===== src/rtl/cpu_sequencer.sv =====
// T-state / M-cycle sequencer for an 8-bit CPU core: opcode fetch handshake,
// CB-prefix tracking and HALT/wake handling.
module cpu_sequencer (
    input  logic       clk,
    input  logic       rst,
    input  logic [7:0] op_next,
    input  logic       op_valid,
    input  logic [2:0] mcycles_req,
    input  logic       halt_req,
    input  logic       wake,
    output logic [1:0] t_state,
    output logic [2:0] m_cycle,
    output logic       m1t1,
    output logic [7:0] op,
    output logic       op_load,
    output logic       cb_prefix,
    output logic       instr_done,
    output logic       halted
);

    typedef enum logic [1:0] {
        ST_RUN  = 2'd0,
        ST_WAIT = 2'd1,
        ST_HALT = 2'd2
    } state_e;

    state_e     state_q, state_d;
    logic [1:0] t_q, t_d;
    logic [2:0] m_q, m_d;
    logic [7:0] op_q, op_d;
    logic       op_load_q, op_load_d;
    logic       cb_q, cb_d;
    logic [2:0] last_m_s;
    logic       done_s;

    // Index of the final M-cycle: a request of 0 means one cycle, anything above 6 means six.
    function automatic logic [2:0] last_mcycle(input logic [2:0] req);
        logic [2:0] r;
        if (req == 3'd0) begin
            r = 3'd0;
        end else if (req > 3'd6) begin
            r = 3'd5;
        end else begin
            r = req - 3'd1;
        end
        return r;
    endfunction

    // Instruction completion is decoded combinationally from the live M-cycle count.
    always_comb begin
        last_m_s = last_mcycle(mcycles_req);
        done_s   = (state_q == ST_RUN) && (t_q == 2'd3) && (m_q == last_m_s);
    end

    // Next-state logic for the sequencer FSM and its datapath registers.
    always_comb begin
        state_d   = state_q;
        t_d       = t_q;
        m_d       = m_q;
        op_d      = op_q;
        op_load_d = 1'b0;
        cb_d      = cb_q;
        case (state_q)
            ST_RUN: begin
                if ((t_q == 2'd1) && (m_q == 3'd0)) begin
                    if (op_valid) begin
                        op_d      = op_next;
                        op_load_d = 1'b1;
                        t_d       = 2'd2;
                    end else begin
                        state_d = ST_WAIT;
                    end
                end else if (t_q == 2'd3) begin
                    t_d = 2'd0;
                    if (done_s) begin
                        m_d = 3'd0;
                        // A CB opcode arms the prefix only when not already the second byte.
                        if (cb_q) begin
                            cb_d = 1'b0;
                        end else if (op_q == 8'hCB) begin
                            cb_d = 1'b1;
                        end else begin
                            cb_d = 1'b0;
                        end
                        if (halt_req && !wake) begin
                            state_d = ST_HALT;
                        end else begin
                            state_d = ST_RUN;
                        end
                    end else if (m_q >= 3'd5) begin
                        m_d = 3'd0;
                    end else begin
                        m_d = m_q + 3'd1;
                    end
                end else begin
                    t_d = t_q + 2'd1;
                end
            end
            ST_WAIT: begin
                if (op_valid) begin
                    op_d      = op_next;
                    op_load_d = 1'b1;
                    t_d       = 2'd2;
                    state_d   = ST_RUN;
                end else begin
                    state_d = ST_WAIT;
                end
            end
            ST_HALT: begin
                if (wake) begin
                    state_d = ST_RUN;
                    t_d     = 2'd0;
                    m_d     = 3'd0;
                end else begin
                    state_d = ST_HALT;
                end
            end
            default: begin
                state_d = ST_RUN;
                t_d     = 2'd0;
                m_d     = 3'd0;
            end
        endcase
    end

    // State and datapath registers with asynchronous active-low reset.
    always_ff @(posedge clk or negedge rst) begin
        if (!rst) begin
            state_q   <= ST_RUN;
            t_q       <= 2'd0;
            m_q       <= 3'd0;
            op_q      <= 8'h00;
            op_load_q <= 1'b0;
            cb_q      <= 1'b0;
        end else begin
            state_q   <= state_d;
            t_q       <= t_d;
            m_q       <= m_d;
            op_q      <= op_d;
            op_load_q <= op_load_d;
            cb_q      <= cb_d;
        end
    end

    assign t_state    = t_q;
    assign m_cycle    = m_q;
    assign op         = op_q;
    assign op_load    = op_load_q;
    assign cb_prefix  = cb_q;
    assign instr_done = done_s;
    assign halted     = (state_q == ST_HALT);
    assign m1t1       = (state_q == ST_RUN) && (t_q == 2'd0) && (m_q == 3'd0);

endmodule


===== config.mk =====
export PLATFORM = asap7
export DESIGN_NAME = cpu_sequencer
export DESIGN_NICKNAME = d
export VERILOG_FILES = /design/src/rtl/cpu_sequencer.sv
export SDC_FILE = /design/constraint.sdc
export NUM_CORES = 1
export LEC_CHECK = 0
export BUFFER_PORTS_ARGS = -buffer_cell BUFx2_ASAP7_75t_R
export CORE_UTILIZATION = 51
export CORNER = TC
export CTS_CLUSTER_SIZE = 12
export DETAILED_ROUTE_END_ITERATION = 8
export HOLD_SLACK_MARGIN = 2.0
export MAX_ROUTING_LAYER = M5
export PLACE_DENSITY = 0.8
export SLEW_MARGIN = 20
export SYNTH_ARGS = -nofsm -noshare
export SYNTH_HDL_FRONTEND = slang
export SYNTH_SLANG_ARGS = --single-unit

===== constraint.sdc =====
# times in ps, capacitances in fF
create_clock -name clk -period 305 [get_ports clk]
set_input_delay 61 -clock clk [delete_from_list [all_inputs] [get_ports clk]]
set_output_delay 61 -clock clk [all_outputs]
set_load 2 [all_outputs]

# Yosys cells after proc, flatten, opt, wreduce, memory -nomap -nowiden
# Index checks and enable logic that the tools add are counted.
dict set report totals {
  regBits 17
  input_bits 16
  elab_cells 71
}
dict set report classes {
  n_addsub 3
  n_lt_le_gt_ge 2
  n_eq_ne 13
  muxes 29
  n_bitwise 2
  n_reduce_logical 16
}
# op n
set op_table {}
lappend op_table {{3-bit two-way mux} 7}
lappend op_table {{2-bit two-way mux} 10}
lappend op_table {{8-bit two-way mux} 2}
lappend op_table {{8-bit case mux with 2 select lines} 1}
lappend op_table {{2-bit case mux with 3 select lines} 2}
lappend op_table {{3-bit != test (second input constant)} 3}
lappend op_table {{3-bit case mux with 3 select lines} 1}
lappend op_table {{8-bit == test (second input constant)} 1}
lappend op_table {{2-bit != test (second input constant)} 4}
lappend op_table {{4-bit AND reduction} 2}
lappend op_table {{1-bit logical AND} 6}
lappend op_table {{3-bit zero test} 2}
lappend op_table {{1-bit two-way mux} 5}
lappend op_table {{2-bit by 1-bit == test with 1-bit output (second input constant)} 2}
lappend op_table {{2-bit == test (second input constant)} 2}
lappend op_table {{2-bit zero test} 2}
lappend op_table {{3-bit by 1-bit adder with 3-bit output (second input constant)} 1}
lappend op_table {{3-bit == test} 1}
lappend op_table {{3-bit greater-or-equal comparator (second input constant)} 1}
lappend op_table {{3-bit > comparator (second input constant)} 1}
lappend op_table {{3-bit AND reduction} 1}
lappend op_table {{3-bit by 1-bit subtractor with 3-bit output (second input constant)} 1}
lappend op_table {{2-bit by 1-bit adder with 2-bit output (second input constant)} 1}
lappend op_table {{1-bit inverter} 2}
lappend op_table {{other kinds (4)} 4}

# Depth between registers and ports, before layout
# Gate-level depths: netlist (run 1).
dict set report depth {
  depth_word 9
  ltp_mapped 7
}

# Worst setup path before layout (run 1)
# OpenSTA, ideal clock, no wires.
dict set report synth_path {
  path_type {reg2out}
  startpoint {reg m_q[0], in the netlist m_cycle[0]}
  endpoint {out instr_done}
  arrival_time_ps 213.3
  required_time_ps 244.0
  path_slack_ps 30.7
  path_stages_with_launch 6
  path_buffers 0
  cell_sequence {DFFASRHQNx1 > INVx2 > AND4x1 > OR3x1 > AND4x2 > AND2x2}
}
dict set report synth_between {
  elab_chain_len 2
}
# item line_no
set synth_lines {}
lappend synth_lines {{start: declaration} 29} ;# logic [2:0] m_q, m_d;
lappend synth_lines {{start signal: assignment} 138} ;# m_q <= m_d;
lappend synth_lines {{3-bit == test} 52} ;# done_s = (state_q == ST_RUN) && (t_q == 2'd3) && (m_q == last_m_s);
lappend synth_lines {{1-bit logical AND} 52}
lappend synth_lines {{end: declaration} 17} ;# output logic instr_done,
# Every way passes these cells.

# Worst setup path in the final report (run 1)
# Ends and elaborated chain as after synthesis.

==> flow_summary.yaml, run 1 <==
setup_path:
  worstPathRequired_ps: 244
  worstSetupStartpoint: "m_cycle[0]"
  cp-start-kind: "flop"
  r2r-start: "m_cycle[0]"
  reg2reg_slack_ps: 11
  reg2reg_to: "op[4]"
  end_kind: "output pin"
  worstSetupPathType: "flop to output pin"
  reg2reg_depth: 8
  crit_fanout: 4
  critical_path_arrival_ps: 265
timing:
  rsz0062_at_grt: "yes"
  clock_skew_ps: 3.96
  setup_violations: 1
  post-route-period-util_pct: 107
  fmax_mhz: 3070
  fin_crit_ps: 326
  tightest_slew_ps: 77.1
  hold_viol: 0
  finalSetupTns_ps: -21.1
  timing.hold.ws_ps: 19.0
  final_max_slew_viol_count: 0
  max_slew_margin_pct: 75.9
  setup_slack_ps: -21.1
global_routing:
  grt_pass1_vias: 1141
  m3_usage_pct: 13.7
  use_m4_pct: 2.44
  top_usage_layer: "M2"
  grtUsageTotal_pct: 9.30
  grt_overflow: 0
  grt_use_m2_pct: 15.4
  grt_pass1_wl_um: 481
  grt_max_degree: 18
cts:
  root_buffer: "BUFx2"
  worstSkewPairLatency_ps: 45
  cts_tree: "done"
  hold_buffers: 0
  clk_pin_slew_ps: 30
  cts_inserted_buffers: 3
  numClockSinks: 17
  clk_path_buf_depth: 2
  htreeDepth: 1
floorplan:
  dieArea_um2: 53.5
  rows: 19
  die_h_um: 7.32
  die_w_um: 7.32
  coreArea_um2: 26.9
  start_util_pct: 53.7
  ios: 34
detailed_routing:
  drtAntennaViolNets: 0
  vias: 1159
  drc: 0
  dr.pass1.iters: 2
  wl_um: 293
  avgViaCountPerCell: 5.65
  first_iter_violations: 49
  wire_per_inst_um: 1.43
power_and_ir_drop:
  power.total_uw: 416
  irDropWorstVdd_v: 0.00910
  powerDensity_nw_per_um2: 21400
  p_leak_nw: 13.6
placement:
  dp_cells: 196
  place.gp.congestion: 0.536
  placed_area_um2: 18.4
  port_buffers: 33
  pre_cts_ws_ps: 18.7
  hpwl_um: 234
layout:
  final_common_cell: "BUFx2"
  layout_common_cells: "34 x BUFx2, 21 x INVx1, 17 x DFFASRHQNx1, 17 x TIEHIx1, 14 x AO21x1"
  diodes: 0
  nets: 184
  final_area_um2: 19.4
  ff_latch_area_um2: 6.44
  final_core_util_pct: 72.2
  fill_cells: 172
  multi_input_area_um2: 6.46
  drive_gt1_share_pct: 37.7
  instances_no_fill: 205
  syn_to_final_growth_pct: 34.6
synth:
  synth_top_cells_by_area: "DFFASRHQNx1 45%, AO21x1 8.5%, NOR2x1 7.9%, INVx1 6.4%, AND3x1 3.6%"
  synth_cell_types: 26
  ys_seq_area_share_pct: 44.7
  yosys_warnings: 1
  synth_top_cell_by_area: "DFFASRHQNx1"
  synth_flop_cell: "DFFASRHQNx1"
  synth_top_area_share_pct: 44.7
  syn_avg_cell_area_um2: 0.132
  ys_ff_latch: 17
  syn_inst: 109
  async_reset_ff_share_pct: 100
  syn-cell-area_um2: 14.4
status:
  violations: "setup timing"
  status: "finished with violations"
min_path:
  min-delay-path-class: "input port to asynchronous set/reset pin"
job:
  cap_violations: 0
-- how the worst max path moves through the flow --
stage | endpoint | cells after the start
2_1_floorplan | instr_done | 5
3_3_place_gp | instr_done | 7
3_5_place_dp | instr_done | 7
4_1_cts | instr_done | 6
5_1_grt | instr_done | 6
6_report | instr_done | 6
-- layout make-up --
class | count | share of cell area (%)
Clock buffer | 4 | 2.18
Tap cell | 38 | 5.71
Multi-Input combinational cell | 65 | 33.3
Timing Repair Buffer | 41 | 16.5
Inverter | 23 | 5.33
Sequential cell | 17 | 33.2
Tie cell | 17 | 3.83
-- flip-flops by register name, indices dropped and copies added (netlist names) --
register and cells:
op 8, m_cycle 3, op_load 1, cb_prefix 1
state_q 2, t_state 2
-- per-layer routing --
metal	wire length (µm)	up-vias	share of wire (%)
M7	0	-	0
M2	105	611	36
M5	22	0	7.5
M6	0	0	0
M3	144	66	49
M4	21	24	7.2
M1	-	458	-
-- logic make-up (layout without fill, tap and decap cells) --
family,count (synthesis),in the layout,share of synthesized area [%]
simple gates,35,35,22.2
flops,17,17,44.7
other cells,1,17,0.303
buf+inv,26,68,10.6
xor+xnor,2,2,2.22
compound gates,28,28,19.9
-- cells in the mapped netlist, types with 2 or more instances --
master,instances
AO21x1,14
OAI21x1,2
AO22x1,2
AND4x2,3
AND3x1,6
AOI21x1,2
OR3x1,4
OA211x2,3
INVx1,21
OA21x2,2
AND4x1,2
NOR2x1,13
DFFASRHQNx1,17
INVx2,2
AND2x2,5
-- repair_timing --
action                     CTS  global route
setup buffers                3             3
pin swaps                    4             1
setup endpoints to repair    1             2
resized for setup            4             2
gates cloned                 0             0
-- report_power, final --
group | switching [mW] | internal, mW | total (mW)
logic | 0.109 | 0.124 | 0.233
registers | 0.0332 | 0.104 | 0.138
clock network | 0.0212 | 0.0239 | 0.0450
-- worst max-delay path: stages (launching register included) --
cell and delay, ps:
DFFASRHQNx1 79, INVx2 20, AND4x1 30, OR3x1 16, AND4x2 37, AND2x4 21, BUFx6f 16
(Power assumes the default switching activity.)
==> run 2: changes to the inputs <==
--- a/config.mk
+++ b/config.mk
@@ -10,7 +10,7 @@
 export CORNER = TC
 export CTS_CLUSTER_SIZE = 12
 export DETAILED_ROUTE_END_ITERATION = 8
-export HOLD_SLACK_MARGIN = 2.0
+export HOLD_SLACK_MARGIN = 15.0
 export MAX_ROUTING_LAYER = M5
 export PLACE_DENSITY = 0.8
 export SLEW_MARGIN = 20
==> constraint.sdc (replaced) <==
# times in ps, capacitances in fF
create_clock -name clk -period 305 [get_ports clk]
set_input_delay 15.25 -clock clk [delete_from_list [all_inputs] [get_ports clk]]
set_output_delay 15.25 -clock clk [all_outputs]
set_load 2 [all_outputs]
==> run 2 against run 1 <==
The run now ends clean. Critical path depth stayed put. Register-to-register slack better by 11 ps. Worst setup slack gained 30 ps. Total power shrank 5.6%. Largest cell class is now sequential cells. Highest routed layer unchanged.
==> flow_summary.yaml, run 2 (synthesized netlist as in run 1, its figures left out) <==
status:
  status: "complete, no violations"
layout:
  fill_cells: 150
  drive_gt1_share_pct: 43.2
  final_area_um2: 20.2
  diodes: 0
  syn_to_final_growth_pct: 40.1
  nets: 200
  layout_common_cells: "59 x BUFx2, 21 x INVx1, 17 x DFFASRHQNx1, 17 x TIEHIx1, 14 x AO21x1"
  final_common_cell: "BUFx2"
  instances_no_fill: 221
  final_core_util_pct: 75.2
  largest_reg_flops: 8
placement:
  placed_area_um2: 18.2
  port_buffers: 33
  dp_cells: 194
  pre_cts_ws_ps: 39.4
  hpwl_um: 224
  place.gp.congestion: 0.545
global_routing:
  grt_pass1_wl_um: 503
  grtUsageTotal_pct: 9.67
  grt_pass1_vias: 1232
  grt_max_degree: 18
  grt_overflow: 0
timing:
  setup_slack_ps: 8.68
  final_max_slew_viol_count: 0
  fmax_mhz: 3370
  finalSetupTns_ps: 0
  clock_skew_ps: 3.69
  fin_crit_ps: 296
  hold_viol: 0
  timing.hold.ws_ps: 18.7
  tightest_slew_ps: 76.8
  rsz0062_at_grt: "no"
  post-route-period-util_pct: 97.2
  setup_violations: 0
  max_slew_margin_pct: 76.0
setup_path:
  crit_family: "simple AND/OR/NAND/NOR gates"
  cp_slowest_cell: "DFFASRHQNx1"
  cp-start-kind: "flop"
  worstPathRequired_ps: 290
  crit_fanout: 5
  cp_cell_sequence: "INVx2 -> AND4x1 -> OR3x1 -> AND4x2 -> AND2x2 -> BUFx2"
  worstSetupPathType: "flop to output pin"
  critical_path_arrival_ps: 281
  cp_num_buf_inv: 2
  max_stage_delay_ps: 80
  end_kind: "output pin"
job:
  cap_violations: 0
cts:
  worstSkewPairLatency_ps: 44
  htreeDepth: 1
  clk_path_buf_depth: 2
  numClockSinks: 17
  post_cts_resized: 0
  clk_pin_slew_ps: 30
  root_buffer: "BUFx2"
  cts_tree: "done"
  cts_inserted_buffers: 3
power_and_ir_drop:
  p_leak_nw: 13.5
  power.total_uw: 393
  powerDensity_nw_per_um2: 19400
  irDropWorstVdd_v: 0.00881
floorplan:
  ios: 34
  coreArea_um2: 26.9
  die_w_um: 7.32
  start_util_pct: 53.7
  dieArea_um2: 53.5
  die_h_um: 7.32
  rows: 19
detailed_routing:
  first_iter_violations: 28
  avgViaCountPerCell: 5.49
  wl_um: 303
  drc: 0
  drtAntennaViolNets: 0
  vias: 1214
  wire_per_inst_um: 1.37
  dr.pass1.iters: 2
min_path:
  min-delay-path-class: "input port to asynchronous set/reset pin"
-- run 2: changes by cell type in the layout (fill, tap and decap cells not counted), sizes merged --
cell and delta:
BUF +16
-- run 2: worst paths after layout --
check	start	endpoint	depth (start not counted)	slack (ps)
setup / recovery	m_cycle[0]	instr_done	6	9
hold reg to reg	state_q[0]	t_state[0]	1	76
max in group asynchronous	rst	state_q[0]	4	261
min in group clk	halt_req	state_q[1]	3	19
setup reg to reg	m_cycle[0]	op[7]	7	23
hold / removal	rst	m_cycle[1]	4	19
-- run 2: report_power, final --
part	leakage (nW)	switching (mW)	internal [mW]	total, mW
clock network	0.273	0.0204	0.0134	0.0338
logic	10.4	0.106	0.114	0.220
registers	2.82	0.0340	0.104	0.139
-- run 2: final cells by class --
class | count | area [µm²] | area share (%)
clock buffers | 4 | 0.292 | 1.44
inverters | 23 | 1.04 | 5.12
multi-input cells | 65 | 6.40 | 31.7
flip-flops and latches | 17 | 6.44 | 31.9
well taps | 38 | 1.11 | 5.48
tie cells | 17 | 0.744 | 3.68
repair buffers | 57 | 4.18 | 20.7
-- run 2: routing by layer --
layer / global-route usage [%] / wire length [µm] / vias up
M3: 15.2 / 154 / 82
M5: 2.99 / 16 / 0
M7: - / 0 / -
M6: - / 0 / 0
M1: - / - / 490
M2: 15.5 / 109 / 621
M4: 2.52 / 23 / 21
-- run 2: worst reg2reg max path: stages, from the launching register on --
cell         delay [ps]
DFFASRHQNx1          78
BUFx3                29
AND4x2               41
AO21x1               25
AND3x1               25
BUFx3                37
NOR2x1               18
AO21x2               26
-- run 2: timing repair --
item / in CTS / in global routing
endpoints found under the hold margin: 28 / 0
setup buffers: 0 / 1
hold buffers: 22 / 0
setup endpoints to repair: 0 / 1
==> run 3: changes to the inputs <==
--- a/config.mk
+++ b/config.mk
@@ -6,13 +6,13 @@
 export NUM_CORES = 1
 export LEC_CHECK = 0
 export BUFFER_PORTS_ARGS = -buffer_cell BUFx2_ASAP7_75t_R
-export CORE_UTILIZATION = 51
+export CORE_UTILIZATION = 46
 export CORNER = TC
 export CTS_CLUSTER_SIZE = 12
 export DETAILED_ROUTE_END_ITERATION = 8
 export HOLD_SLACK_MARGIN = 15.0
 export MAX_ROUTING_LAYER = M5
-export PLACE_DENSITY = 0.8
+export PLACE_DENSITY = 0.76
 export SLEW_MARGIN = 20
 export SYNTH_ARGS = -nofsm -noshare
 export SYNTH_HDL_FRONTEND = slang
==> constraint.sdc (replaced) <==
# times in ps, capacitances in fF
create_clock -name clk -period 270 [get_ports clk]
set_input_delay 13.5 -clock clk [delete_from_list [all_inputs] [get_ports clk]]
set_output_delay 13.5 -clock clk [all_outputs]
set_load 2 [all_outputs]
==> run 3 against run 2 <==
The flow now finishes with violations (setup timing). Final cell count grew 6.3%. Combinational power grew 30%. Clock skew grew 0.59 ps. Critical path depth is the same. First-iteration DRC count grew 71%. Critical path type unchanged. Highest routed layer unchanged.
==> flow_summary.yaml, run 3 (synthesized netlist as in run 1, its figures left out) <==
global_routing:
  grt_pass1_wl_um: 507
  grt_max_degree: 18
  grt_overflow: 0
  grtUsageTotal_pct: 8.58
  grt_pass1_vias: 1254
setup_path:
  end_kind: "output pin"
  reg2reg_depth: 7
  cp_cell_sequence: "INVx2 -> AND4x1 -> OR3x1 -> AND4x2 -> AND2x4 -> BUFx6f"
  reg2reg_to: "op[2]"
  cp_slowest_cell: "DFFASRHQNx1"
  cp-start-kind: "flop"
  worstSetupPathType: "flop to output pin"
  worstPathRequired_ps: 257
  crit_fanout: 4
  critical_path_arrival_ps: 265
  max_stage_delay_ps: 76
  reg2reg_slack_ps: 8
  r2r-start: "m_cycle[0]"
cts:
  cts_inserted_buffers: 3
  root_buffer: "BUFx2"
  numClockSinks: 17
  htreeDepth: 1
  clk_path_buf_depth: 2
  worstSkewPairLatency_ps: 45
  clk_pin_slew_ps: 31
  cts_tree: "done"
power_and_ir_drop:
  irDropWorstVdd_v: 0.0118
  powerDensity_nw_per_um2: 22500
  p_leak_nw: 15.6
placement:
  hpwl_um: 232
  place.gp.congestion: 0.544
  dp_cells: 200
  port_buffers: 33
status:
  status: "finished with violations"
  violations: "setup timing"
layout:
  syn_to_final_growth_pct: 49.6
  nets: 212
  fill_cells: 150
  layout_common_cells: "61 x BUFx2, 21 x INVx1, 17 x DFFASRHQNx1, 17 x TIEHIx1, 14 x AO21x1"
  largest_reg_flops: 8
  diodes: 0
  drive_gt1_share_pct: 46.7
  final_common_cell: "BUFx2"
  instances_no_fill: 235
timing:
  finalSetupTns_ps: -8.19
  clock_skew_ps: 4.28
  fmax_mhz: 3590
  hold_viol: 0
  setup_slack_ps: -8.19
  rsz0062_at_grt: "yes"
  fin_crit_ps: 278
  setup_violations: 1
  max_slew_margin_pct: 77.1
  tightest_slew_ps: 73.3
  post-route-period-util_pct: 103
  final_max_slew_viol_count: 0
floorplan:
  dieArea_um2: 57.7
  die_w_um: 7.60
  ios: 34
  die_h_um: 7.60
  start_util_pct: 48.0
  coreArea_um2: 30.0
  rows: 20
job:
  cap_violations: 0
detailed_routing:
  wire_per_inst_um: 1.30
  drt-m2-wl_um: 114
  m4_length_um: 17
  dr.pass1.iters: 2
  wl_um: 306
  first_iter_violations: 48
  drtAntennaViolNets: 0
  wl_m3_um: 156
  vias: 1313
  top_layer: "M5"
  avgViaCountPerCell: 5.59
  drc: 0
min_path:
  min-delay-path-class: "input port to asynchronous set/reset pin"
run 3: worst max-delay path by stage:
stage,endpoint,cells past startpoint,slack [ps],from
finish,instr_done,6,-8,m_cycle[0]
global route,instr_done,6,-15,m_cycle[0]
CTS,instr_done,6,-8,m_cycle[0]
detailed placement,cb_prefix,6,25,m_cycle[0]
global placement,m_cycle[0],6,27,m_cycle[0]
floorplan,op[7],7,12,m_cycle[0]
run 3: repair_timing:
action	4_1_cts	5_1_grt
endpoints found under the hold margin	30	4
setup buffers	4	1
hold buffers	22	4
resized for setup	3	0
endpoints found under the setup margin	1	1
pin swaps	3	1
run 3: layout make-up:
class / instances / area (µm²) / share of cell area (%)
sequential: 17 / 6.44 / 29.9
clock buffer: 4 / 0.423 / 1.96
tap: 40 / 1.17 / 5.41
timing repair buffer: 69 / 5.31 / 24.6
inverter: 23 / 1.04 / 4.80
multi-input combinational: 65 / 6.46 / 29.9
tie: 17 / 0.744 / 3.45
run 3: stage by stage:
step	power, mW	worst slack, ps	hold WS (ps)	util (%)	area, µm²
after detailed placement	0.412	24.7	25.7	62.2	18.7
after floorplan	0.346	11.9	-7.66	-	15.1
after CTS	0.481	-7.65	15.9	70.6	21.2
after global routing	0.504	-14.9	16.3	71.8	21.6
after global placement	0.408	27.0	25.1	62.2	18.7
final	0.486	-8.19	16.9	71.8	21.6
run 3: power by group:
group	total [mW]	switching (mW)	internal, mW
Clock	0.0503	0.0233	0.0269
Sequential	0.150	0.0315	0.118
Combinational	0.286	0.135	0.151
Total	0.486	0.190	0.296
run 3: critical path: cells and delay by family, from the launching register on:
family,cells,cell delay (ps)
flip-flops,1,76
buffers and inverters,2,35
AND/OR/NAND/NOR,4,110
run 3: per-layer routing:
layer | global-route usage [%] | up-vias
M7 | - | -
M6 | - | 0
M5 | 2.62 | 0
M4 | 1.57 | 28
M3 | 13.7 | 76
M2 | 14.2 | 695
M1 | - | 514
